==> config.mk <==
export PLATFORM = ihp-sg13g2
export DESIGN_NAME = ctrl_sequencer
export DESIGN_NICKNAME = d
export VERILOG_FILES = /design/src/rtl/ctrl_sequencer.sv
export SDC_FILE = /design/constraint.sdc
export NUM_CORES = 1
export LEC_CHECK = 0
export ABC_AREA = 0
export BUFFER_PORTS_ARGS = -buffer_cell sg13g2_buf_2
export CAP_MARGIN = 20
export CORE_ASPECT_RATIO = 2
export CORE_MARGIN = 18
export CORE_UTILIZATION = 47
export CTS_CLUSTER_SIZE = 4
export DETAILED_ROUTE_END_ITERATION = 12
export GPL_ROUTABILITY_DRIVEN = 0
export GPL_TIMING_DRIVEN = 0
export MAX_ROUTING_LAYER = Metal4
export PLACE_DENSITY_LB_ADDON = 0.15
export SYNTH_ARGS = -nofsm -noshare
export SYNTH_HDL_FRONTEND = slang
export SYNTH_SLANG_ARGS = --single-unit
==> constraint.sdc <==
create_clock -name Clk -period 2 [get_ports Clk]
set_clock_uncertainty 0.2 [all_clocks]
set_input_delay 0.1 -clock Clk [delete_from_list [all_inputs] [get_ports Clk]]
set_output_delay 0.1 -clock Clk [all_outputs]
set_load 0.01 [all_outputs]
==> src/rtl/ctrl_sequencer.sv <==
// ctrl_sequencer: fetch/decode/execute control unit for the 16-bit RF processor.
// Holds PC and IR, drives a synchronous instruction ROM (1-cycle read latency),
// the data memory (with wait states), the register file and the ALU.
// Control outputs are Moore outputs registered from the next state and next IR,
// so they change together with OutState and clear as soon as Rst rises.
module ctrl_sequencer #(
    parameter int unsigned PC_W            = 7,
    parameter int unsigned START_ADDR      = 0,
    parameter bit          HALT_ON_ILLEGAL = 1'b1
) (
    input  logic            Clk,
    input  logic            Rst,
    input  logic [15:0]     I_Data,
    input  logic            D_Ready,
    input  logic            Ra_Zero,
    output logic [PC_W-1:0] I_Addr,
    output logic [PC_W-1:0] PC_Out,
    output logic [15:0]     IR_Out,
    output logic [3:0]      OutState,
    output logic [3:0]      NextState,
    output logic [7:0]      D_Addr,
    output logic            D_Rd,
    output logic            D_Wr,
    output logic [1:0]      RF_s,
    output logic            RF_W_en,
    output logic [3:0]      RF_W_Addr,
    output logic [3:0]      RF_Ra_Addr,
    output logic [3:0]      RF_Rb_Addr,
    output logic [2:0]      Alu_s0,
    output logic [7:0]      Imm,
    output logic            Halted
);

    typedef enum logic [3:0] {
        S_INIT   = 4'd0,
        S_FETCH  = 4'd1,
        S_DECODE = 4'd2,
        S_NOOP   = 4'd3,
        S_LOAD_A = 4'd4,
        S_LOAD_B = 4'd5,
        S_STORE  = 4'd6,
        S_ADD    = 4'd7,
        S_SUB    = 4'd8,
        S_HALT   = 4'd9,
        S_LDI    = 4'd10,
        S_JMP    = 4'd11,
        S_BRZ    = 4'd12,
        S_REFILL = 4'd13
    } state_t;

    typedef struct packed {
        logic [7:0] d_addr;
        logic       d_rd;
        logic       d_wr;
        logic [1:0] rf_s;
        logic       rf_w_en;
        logic [3:0] rf_w_addr;
        logic [3:0] rf_ra_addr;
        logic [3:0] rf_rb_addr;
        logic [2:0] alu_s0;
        logic [7:0] imm;
        logic       halted;
    } ctrl_t;

    localparam logic [PC_W-1:0] START_PC  = PC_W'(START_ADDR);
    localparam ctrl_t           CTRL_IDLE = '0;

    state_t          state_r;
    state_t          next_state_s;
    logic [PC_W-1:0] pc_r;
    logic [15:0]     ir_r;
    logic [15:0]     next_ir_s;
    ctrl_t           ctrl_r;
    logic [PC_W-1:0] pc_inc_s;
    logic [PC_W-1:0] br_off_s;
    logic [PC_W-1:0] br_tgt_s;

    // Opcode dispatch out of DECODE; unassigned opcodes follow the illegal policy.
    function automatic state_t dispatch(input logic [3:0] opc);
        state_t st;
        case (opc)
            4'h0:    st = S_NOOP;
            4'h1:    st = S_STORE;
            4'h2:    st = S_LOAD_A;
            4'h3:    st = S_ADD;
            4'h4:    st = S_SUB;
            4'h5:    st = S_HALT;
            4'h6:    st = S_LDI;
            4'h7:    st = S_JMP;
            4'h8:    st = S_BRZ;
            default: st = HALT_ON_ILLEGAL ? S_HALT : S_NOOP;
        endcase
        return st;
    endfunction

    // Moore control word for a given state and instruction register.
    function automatic ctrl_t ctrl_for(input state_t st, input logic [15:0] ir);
        ctrl_t c;
        c = CTRL_IDLE;
        case (st)
            S_LOAD_A: begin
                c.d_addr = ir[7:0];
                c.d_rd   = 1'b1;
            end
            S_LOAD_B: begin
                c.d_addr    = ir[7:0];
                c.rf_s      = 2'b01;
                c.rf_w_addr = ir[11:8];
                c.rf_w_en   = 1'b1;
            end
            S_STORE: begin
                c.d_addr     = ir[7:0];
                c.rf_ra_addr = ir[11:8];
                c.d_wr       = 1'b1;
            end
            S_ADD, S_SUB: begin
                c.rf_ra_addr = ir[11:8];
                c.rf_rb_addr = ir[7:4];
                c.rf_w_addr  = ir[3:0];
                c.rf_w_en    = 1'b1;
                c.rf_s       = 2'b00;
                c.alu_s0     = (st == S_ADD) ? 3'b001 : 3'b010;
            end
            S_LDI: begin
                c.imm       = ir[7:0];
                c.rf_s      = 2'b10;
                c.rf_w_addr = ir[11:8];
                c.rf_w_en   = 1'b1;
            end
            S_BRZ: begin
                c.rf_ra_addr = ir[11:8];
            end
            S_HALT: begin
                c.halted = 1'b1;
            end
            default: begin
                c = CTRL_IDLE;
            end
        endcase
        return c;
    endfunction

    // PC arithmetic: sequential increment and sign-extended relative branch, both modulo 2^PC_W.
    assign pc_inc_s = pc_r + PC_W'(1'b1);
    assign br_off_s = PC_W'($signed(ir_r[7:0]));
    assign br_tgt_s = pc_r + br_off_s;

    // Next-state logic; unused encodings fall back to INIT.
    always_comb begin
        next_state_s = S_INIT;
        case (state_r)
            S_INIT:   next_state_s = S_REFILL;
            S_REFILL: next_state_s = S_FETCH;
            S_FETCH:  next_state_s = S_DECODE;
            S_DECODE: next_state_s = dispatch(ir_r[15:12]);
            S_NOOP, S_LOAD_B, S_ADD, S_SUB, S_LDI: next_state_s = S_FETCH;
            S_STORE: begin
                if (D_Ready) next_state_s = S_FETCH;
                else         next_state_s = S_STORE;
            end
            S_LOAD_A: begin
                if (D_Ready) next_state_s = S_LOAD_B;
                else         next_state_s = S_LOAD_A;
            end
            S_JMP: next_state_s = S_REFILL;
            S_BRZ: begin
                if (Ra_Zero) next_state_s = S_REFILL;
                else         next_state_s = S_FETCH;
            end
            S_HALT:  next_state_s = S_HALT;
            default: next_state_s = S_INIT;
        endcase
    end

    // IR captures the ROM word only in FETCH; registered outputs are decoded from it.
    always_comb begin
        if (state_r == S_FETCH) next_ir_s = I_Data;
        else                    next_ir_s = ir_r;
    end

    // Sequencer state, PC, IR and registered control outputs.
    always_ff @(posedge Clk or posedge Rst) begin
        if (Rst) begin
            state_r <= S_INIT;
            pc_r    <= START_PC;
            ir_r    <= 16'h0000;
            ctrl_r  <= CTRL_IDLE;
        end else begin
            state_r <= next_state_s;
            ir_r    <= next_ir_s;
            ctrl_r  <= ctrl_for(next_state_s, next_ir_s);
            case (state_r)
                S_FETCH: pc_r <= pc_inc_s;
                S_JMP:   pc_r <= ir_r[PC_W-1:0];
                S_BRZ: begin
                    if (Ra_Zero) pc_r <= br_tgt_s;
                    else         pc_r <= pc_r;
                end
                default: pc_r <= pc_r;
            endcase
        end
    end

    assign I_Addr     = pc_r;
    assign PC_Out     = pc_r;
    assign IR_Out     = ir_r;
    assign OutState   = state_r;
    assign NextState  = next_state_s;
    assign D_Addr     = ctrl_r.d_addr;
    assign D_Rd       = ctrl_r.d_rd;
    assign D_Wr       = ctrl_r.d_wr;
    assign RF_s       = ctrl_r.rf_s;
    assign RF_W_en    = ctrl_r.rf_w_en;
    assign RF_W_Addr  = ctrl_r.rf_w_addr;
    assign RF_Ra_Addr = ctrl_r.rf_ra_addr;
    assign RF_Rb_Addr = ctrl_r.rf_rb_addr;
    assign Alu_s0     = ctrl_r.alu_s0;
    assign Imm        = ctrl_r.imm;
    assign Halted     = ctrl_r.halted;

endmodule
==> flow_summary.json, run 1 <==
{
  "drc": 0,
  "synth_compound_area_share_pct": 11.3,
  "avgRoutedWirePerCell_um": 28.8,
  "yosysWarnings": 1,
  "synth_top_area_share_pct": 51.3,
  "ant_nets": 0,
  "coreArea_um2": 12700,
  "synth_seq_cells": 63,
  "synth.area.mux_share_pct": 5.76,
  "cts_tree": "done",
  "end_kind": "register",
  "power.density_nw_per_um2": 755,
  "p_sw_mw": 1.86,
  "clock_power_share_pct": 25.8,
  "layout_commonest_cell": "buf_2",
  "clock_path_buffers": 2,
  "syn_nets": 376,
  "ys.flop_type": "dfrbpq_1",
  "final_layout_size_suffix_gt1_share_pct": 31.9,
  "cts_sinks": 63,
  "failed_checks": "hold timing, fanout limit",
  "num_vias": 3222,
  "rsz0062_at_grt": "true",
  "p_comb_share_pct": 36.5,
  "synthCells": 356,
  "dp_hpwl_um": 11800,
  "synth_top_cell_by_area": "dfrbpq_1",
  "drv_cap": 0,
  "die_h_um": 196,
  "taps": 0,
  "insertion_delay_ns": 0.29,
  "nets": 548,
  "syn_area_um2": 6010,
  "avgSynthCellArea_um2": 16.9,
  "final_core_util_pct": 66.5,
  "clockRootBuffer": "buf_8",
  "cp_data_arrival_time_ns": 1.90,
  "avgViaCountPerCell": 6.11,
  "max_freq_ghz": 0.518,
  "fp.dieArea_um2": 22700,
  "grt-ovfl-total": 0,
  "finalCritPeriodShare_pct": 96.5,
  "critPathKind": "reg -> reg",
  "drt_iter0_drc": 276,
  "hp-class": "in -> async",
  "n_antenna_cell": 0,
  "whs_ns": -0.00426,
  "synthTopCellsByArea": "dfrbpq_1, mux2_1, o21ai_1, nand2_1, and2_1",
  "grt_pass1_vias": 3062,
  "synth_comb_area_leader": "simple AND/OR/NAND/NOR gates",
  "p_leak_nw": 337,
  "synth_xor_area_share_pct": 0.483,
  "placementRows": 42,
  "worst_slew_pin_slew_ns": 0.306,
  "ys_types": 38,
  "fp.dieW_um": 116,
  "numCtsBuffers": 17,
  "p_int_mw": 4.49,
  "cts_htree_levels": 4,
  "outcome": "finished with violations",
  "setup_violations": 0,
  "nFillCells": 606,
  "area_delta_synth_final_pct": 40.0,
  "firstDrtPassIters": 4,
  "slew_viol_final": 0,
  "grt_start_max_net_pins": 17,
  "clkTransAtPathRegs_ns": 0.03,
  "peakVddDrop_uv": 7150,
  "crit_required_ns": 1.97,
  "ios": 95,
  "switching_share_pct": 29.3,
  "io_buffers": 93,
  "post-route-min-period_ns": 1.93,
  "start_util_pct": 47.5,
  "grt_pass1_wl_um": 22600,
  "drv_fanout": 1,
  "tns_ns": 0,
  "synthSimpleGateAreaFrac_pct": 23.8,
  "ys_seq_area_share_pct": 51.3,
  "track_usage_pct": 13.0,
  "pwr-share-seq_pct": 37.7,
  "final_cell_mix": "buf_2, dfrbpq_1, buf_1",
  "worst_setup_path_start_kind": "register",
  "critPathMaxFanout": 8,
  "finalHoldViolations": 1,
  "wl_um": 15200,
  "relSlewSlack_pct": 87.8,
  "antenna_found_initial": 0
}
-- flip-flops by register name, summed over array words and instances, names as in the netlist, 2 cells and up --
name	count
Alu_s0	2
D_Addr	8
IR_Out	16
I_Addr	7
Imm	8
OutState	4
RF_Ra_Addr	4
RF_Rb_Addr	4
RF_W_Addr	4
RF_s	2
-- per-layer routing --
metal / vias to the layer above / global-route usage, % / wire [um] / part of all wire (%)
Metal1: 1608 / - / - / -
Metal2: 1465 / 28.2 / 8770 / 58
Metal4: 0 / 0.602 / 1160 / 7.6
Metal5: - / - / 0 / 0
Metal3: 149 / 11.0 / 5230 / 35
-- through the flow --
| step | cells | instance area [um2] | total power, mW | worst slack (ns) | hold WS, ns |
|---|---|---|---|---|---|
| 3_5_place_dp | 477 | 7060 | 4.50 | -0.243 | 0.0698 |
| 6_report | 527 | 8420 | 6.35 | 0.0697 | -0.00426 |
| 5_1_grt | 527 | 8420 | 6.67 | -0.00995 | 0.0150 |
| 2_1_floorplan | 356 | 6010 | 3.70 | 0.314 | -0.00443 |
| 4_1_cts | 520 | 8220 | 6.25 | -0.00427 | 0.0148 |
| 3_3_place_gp | 449 | 6860 | 4.39 | -0.0787 | 0.0653 |
-- final timing paths --
path,slack [ns],to,from,cells after the start
worst max-delay path,0.07,I_Addr[6]$_DFFE_PP0P_,IR_Out[1]$_DFF_PP0_,11
worst max register to register,0.07,I_Addr[6]$_DFFE_PP0P_,IR_Out[1]$_DFF_PP0_,11
max in group asynchronous,1.06,Imm[3]$_DFF_PP0_,Rst,5
worst min register to register,0.15,IR_Out[10]$_DFF_PP0_,IR_Out[10]$_DFF_PP0_,1
worst min-delay path,-0.004,IR_Out[1]$_DFF_PP0_,Rst,3
min in group Clk,0.15,IR_Out[10]$_DFF_PP0_,IR_Out[10]$_DFF_PP0_,1
-- final cells by class --
type                            instances  area, um2  share of cell area [%]
Multi-Input combinational cell        242       2590                    30.7
Clock buffer                           17        749                    8.90
Clock inverter                          1       5.44                  0.0647
Inverter                               24        134                    1.60
Sequential cell                        63       3090                    36.7
Buffer                                 26        303                    3.60
Timing Repair Buffer                  153       1540                    18.3
Tie cell                                1       7.26                  0.0862
-- worst max-delay path, cell delays in order, from the launching register on --
cell,delay [ns]
dfrbpq_1,0.17
buf_1,0.12
buf_8,0.11
nand4_1,0.14
nor3_2,0.15
nor4_2,0.07
buf_2,0.11
buf_1,0.10
a221oi_1,0.27
nand4_1,0.18
a21oi_1,0.12
nor4_2,0.06
-- what timing repair did --
action | CTS | global route
setup buffers | 7 | 7
hold buffers | 18 | 0
pin swaps | 4 | 15
endpoints found under the setup margin | 17 | 14
hold endpoints to repair | 47 | 0
gates resized for setup | 16 | 25
-- Yosys cell counts (2+ instances only) --
| cell | count |
|---|---|
| a21o_1 | 6 |
| a21oi_1 | 14 |
| a21oi_2 | 2 |
| a221oi_1 | 4 |
| a22oi_1 | 8 |
| and2_1 | 26 |
| and3_1 | 4 |
| and4_1 | 2 |
| buf_1 | 15 |
| buf_2 | 2 |
| buf_4 | 4 |
| buf_8 | 5 |
| dfrbpq_1 | 63 |
| inv_1 | 24 |
| mux2_1 | 18 |
| nand2_1 | 34 |
| nand2b_1 | 4 |
| nand3_1 | 10 |
| nand3b_1 | 2 |
| nand4_1 | 6 |
| nor2_1 | 20 |
| nor2_2 | 2 |
| nor2b_1 | 12 |
| nor3_1 | 13 |
| nor4_1 | 4 |
| nor4_2 | 3 |
| o21ai_1 | 33 |
| or2_1 | 2 |
| or3_1 | 4 |
| or3_2 | 2 |
-- power by group through the flow --
| stage | logic [mW] | registers [mW] | clock network, mW |
|---|---|---|---|
| after CTS | 2.19 | 2.39 | 1.67 |
| after global routing | 2.52 | 2.43 | 1.72 |
| after global placement | 1.98 | 2.42 | 0 |
| after floorplan | 1.26 | 2.45 | 0 |
| after detailed placement | 2.10 | 2.40 | 0 |
| final | 2.32 | 2.40 | 1.64 |
-- cell families (layout without fill, tap and decap cells) --
group / Yosys count / in the layout
AO/OA/AOI/OAI: 67 / 67
XOR/XNOR: 2 / 2
buffers and inverters: 50 / 221
flip-flops: 63 / 63
multiplexers: 19 / 19
other: 1 / 1
AND/OR/NAND/NOR: 154 / 154
Power figures use the tool's default switching activity.
==> inputs of run 2 (changes only) <==
Settings changed: CAP_MARGIN 20 to unset, CELL_PAD_IN_SITES_DETAIL_PLACEMENT set to 0, CELL_PAD_IN_SITES_GLOBAL_PLACEMENT set to 2, CORE_UTILIZATION 47 to 35, GPL_ROUTABILITY_DRIVEN 0 to unset.
==> run 2 against run 1 <==
Against the previous run:
- cell count up 3.0%
- sequential share of layout area decreased by 0.71 points
- register-to-register slack better by 0.03 ns
- fmax increased by 1.8%
- the flow finishes with violations (fanout limit)
- sequential power about the same
- global-route usage is 1.6 points lower
- worst setup slack improved by 0.034 ns
- via count is 0.71% higher
- combinational power up 5%
- power rose by 2.3%
==> flow_summary.json, run 2 (synthesized netlist as in run 1, its figures left out) <==
{
  "outcome": "finished with violations",
  "failed_checks": "fanout limit",
  "clockRootBuffer": "buf_8",
  "track_usage_pct": 11.4,
  "cts_sinks": 63,
  "avgRoutedWirePerCell_um": 30.3,
  "layout_commonest_cell": "buf_2",
  "critPathKind": "reg -> reg",
  "grt_pass1_vias": 3235,
  "place_ws_ns": -0.351,
  "insertion_delay_ns": 0.30,
  "startpoint": "OutState[0]$_DFF_PP0_",
  "io_buffers": 93,
  "taps": 0,
  "path_cells": "buf_8 > buf_4 > nor2_2 > buf_8 > a21oi_2 > or4_2 > nand2_1 > a21oi_1 > or3_1 > mux2_1 > nor4_2",
  "finalCritPeriodShare_pct": 94.8,
  "placementRows": 48,
  "hp-class": "in -> async",
  "power.density_nw_per_um2": 756,
  "timing.rr.start": "OutState[0]$_DFF_PP0_",
  "nets": 564,
  "cts_tree": "done",
  "slew_viol_final": 0,
  "drv_cap": 0,
  "cts_htree_levels": 4,
  "numCtsBuffers": 17,
  "max_freq_ghz": 0.527,
  "coreArea_um2": 16700,
  "clock_path_buffers": 2,
  "finalHoldViolations": 0,
  "nFillCells": 978,
  "end_kind": "register",
  "avgViaCountPerCell": 5.98,
  "fp.dieArea_um2": 28500,
  "grt_pass1_wl_um": 24500,
  "finalWorstSetupSlack_ns": 0.104,
  "tns_ns": 0,
  "post-route-min-period_ns": 1.90,
  "relSlewSlack_pct": 87.6,
  "area_delta_synth_final_pct": 43.0,
  "ios": 95,
  "antenna_found_initial": 0,
  "peakVddDrop_uv": 5800,
  "final_cell_mix": "buf_2, buf_1, dfrbpq_1",
  "worst_slew_pin_slew_ns": 0.310,
  "crit_required_ns": 1.95,
  "worst_path_largest_cell_delay_ns": 0.32,
  "wl_um": 16500,
  "drt_iter0_drc": 211,
  "drc": 0,
  "firstDrtPassIters": 4,
  "die_h_um": 221,
  "largest_reg_flops": 16,
  "cpMaxStageDelayCell": "or4_2",
  "worst_setup_path_start_kind": "register",
  "fp.dieW_um": 129,
  "clkTransAtPathRegs_ns": 0.03,
  "dp_hpwl_um": 12700,
  "whs_ns": 0.0390,
  "num_vias": 3245,
  "final_core_util_pct": 51.4,
  "start_util_pct": 36.0,
  "p_leak_nw": 571,
  "final_layout_size_suffix_gt1_share_pct": 33.1,
  "place_congestion": 0.689,
  "drv_fanout": 1,
  "grt_start_max_net_pins": 17,
  "cp_data_arrival_time_ns": 1.84,
  "grt-ovfl-total": 0,
  "critPathMostFrequentCell": "buf_8",
  "critPathMaxFanout": 8,
  "n_antenna_cell": 0,
  "ant_nets": 0,
  "setup_violations": 0
}
==> run 2: path summary, 6_finish.rpt <==
check | end | slack [ns] | cells past startpoint
max | I_Addr[6]$_DFFE_PP0P_ | 0.10 | 11
min reg2reg | IR_Out[10]$_DFF_PP0_ | 0.15 | 1
min in group Clk | IR_Out[10]$_DFF_PP0_ | 0.15 | 1
min | I_Addr[3]$_DFFE_PP0P_ | 0.04 | 3
max reg2reg | I_Addr[6]$_DFFE_PP0P_ | 0.10 | 11
max in group asynchronous | Alu_s0[1]$_DFF_PP0_ | 0.94 | 5
==> run 2: timing repair <==
| item | 4_1_cts | 5_1_grt |
|---|---|---|
| resized for setup | 19 | 35 |
| setup buffers | 12 | 21 |
| setup endpoints to repair | 21 | 11 |
| hold buffers | 18 | 0 |
| pin swaps | 9 | 26 |
| cloned | 0 | 0 |
| endpoints found under the hold margin | 46 | 0 |
==> run 2: worst max-delay path: cells and delay by family, from the launching register on <==
family | cells | cell delay (ns)
AO/OA/AOI/OAI | 2 | 0.13
buffers and inverters | 3 | 0.26
flip-flops | 1 | 0.19
multiplexers | 1 | 0.14
AND/OR/NAND/NOR | 5 | 0.82
==> run 2: where the power goes <==
| part | switching, mW | internal (mW) | total [mW] |
|---|---|---|---|
| combinational | 1.28 | 1.16 | 2.44 |
| sequential | 0.199 | 2.21 | 2.41 |
| clock | 0.463 | 1.20 | 1.66 |
| total | 1.94 | 4.56 | 6.50 |
==> run 2: final cells by class <==
| type | count | area, um2 | share of cell area [%] |
|---|---|---|---|
| plain buffers | 24 | 287 | 3.33 |
| clock buffers | 17 | 749 | 8.72 |
| clock inverters | 1 | 5.44 | 0.0633 |
| inverters | 24 | 136 | 1.58 |
| multi-input cells | 242 | 2610 | 30.3 |
| flip-flops and latches | 63 | 3100 | 36.0 |
| tie cells | 1 | 7.26 | 0.0844 |
| repair buffers | 171 | 1710 | 19.9 |
==> run 2: per-stage QoR <==
step	total power [mW]	instance area (um2)	std cells
6_report	6.50	8600	543
5_1_grt	6.87	8600	543
4_1_cts	6.37	8290	524
3_5_place_dp	4.56	7050	476
3_3_place_gp	4.48	6860	449
2_1_floorplan	3.70	6010	356
==> run 2: metal layers <==
metal / share of wire (%) / track usage [%] / vias to the layer above / routed length [um]
Metal1: - / - / 1648 / -
Metal2: 56 / 22.5 / 1494 / 9260
Metal3: 39 / 11.5 / 103 / 6420
Metal4: 4.8 / 0.212 / 0 / 798
Metal5: 0 / - / - / 0
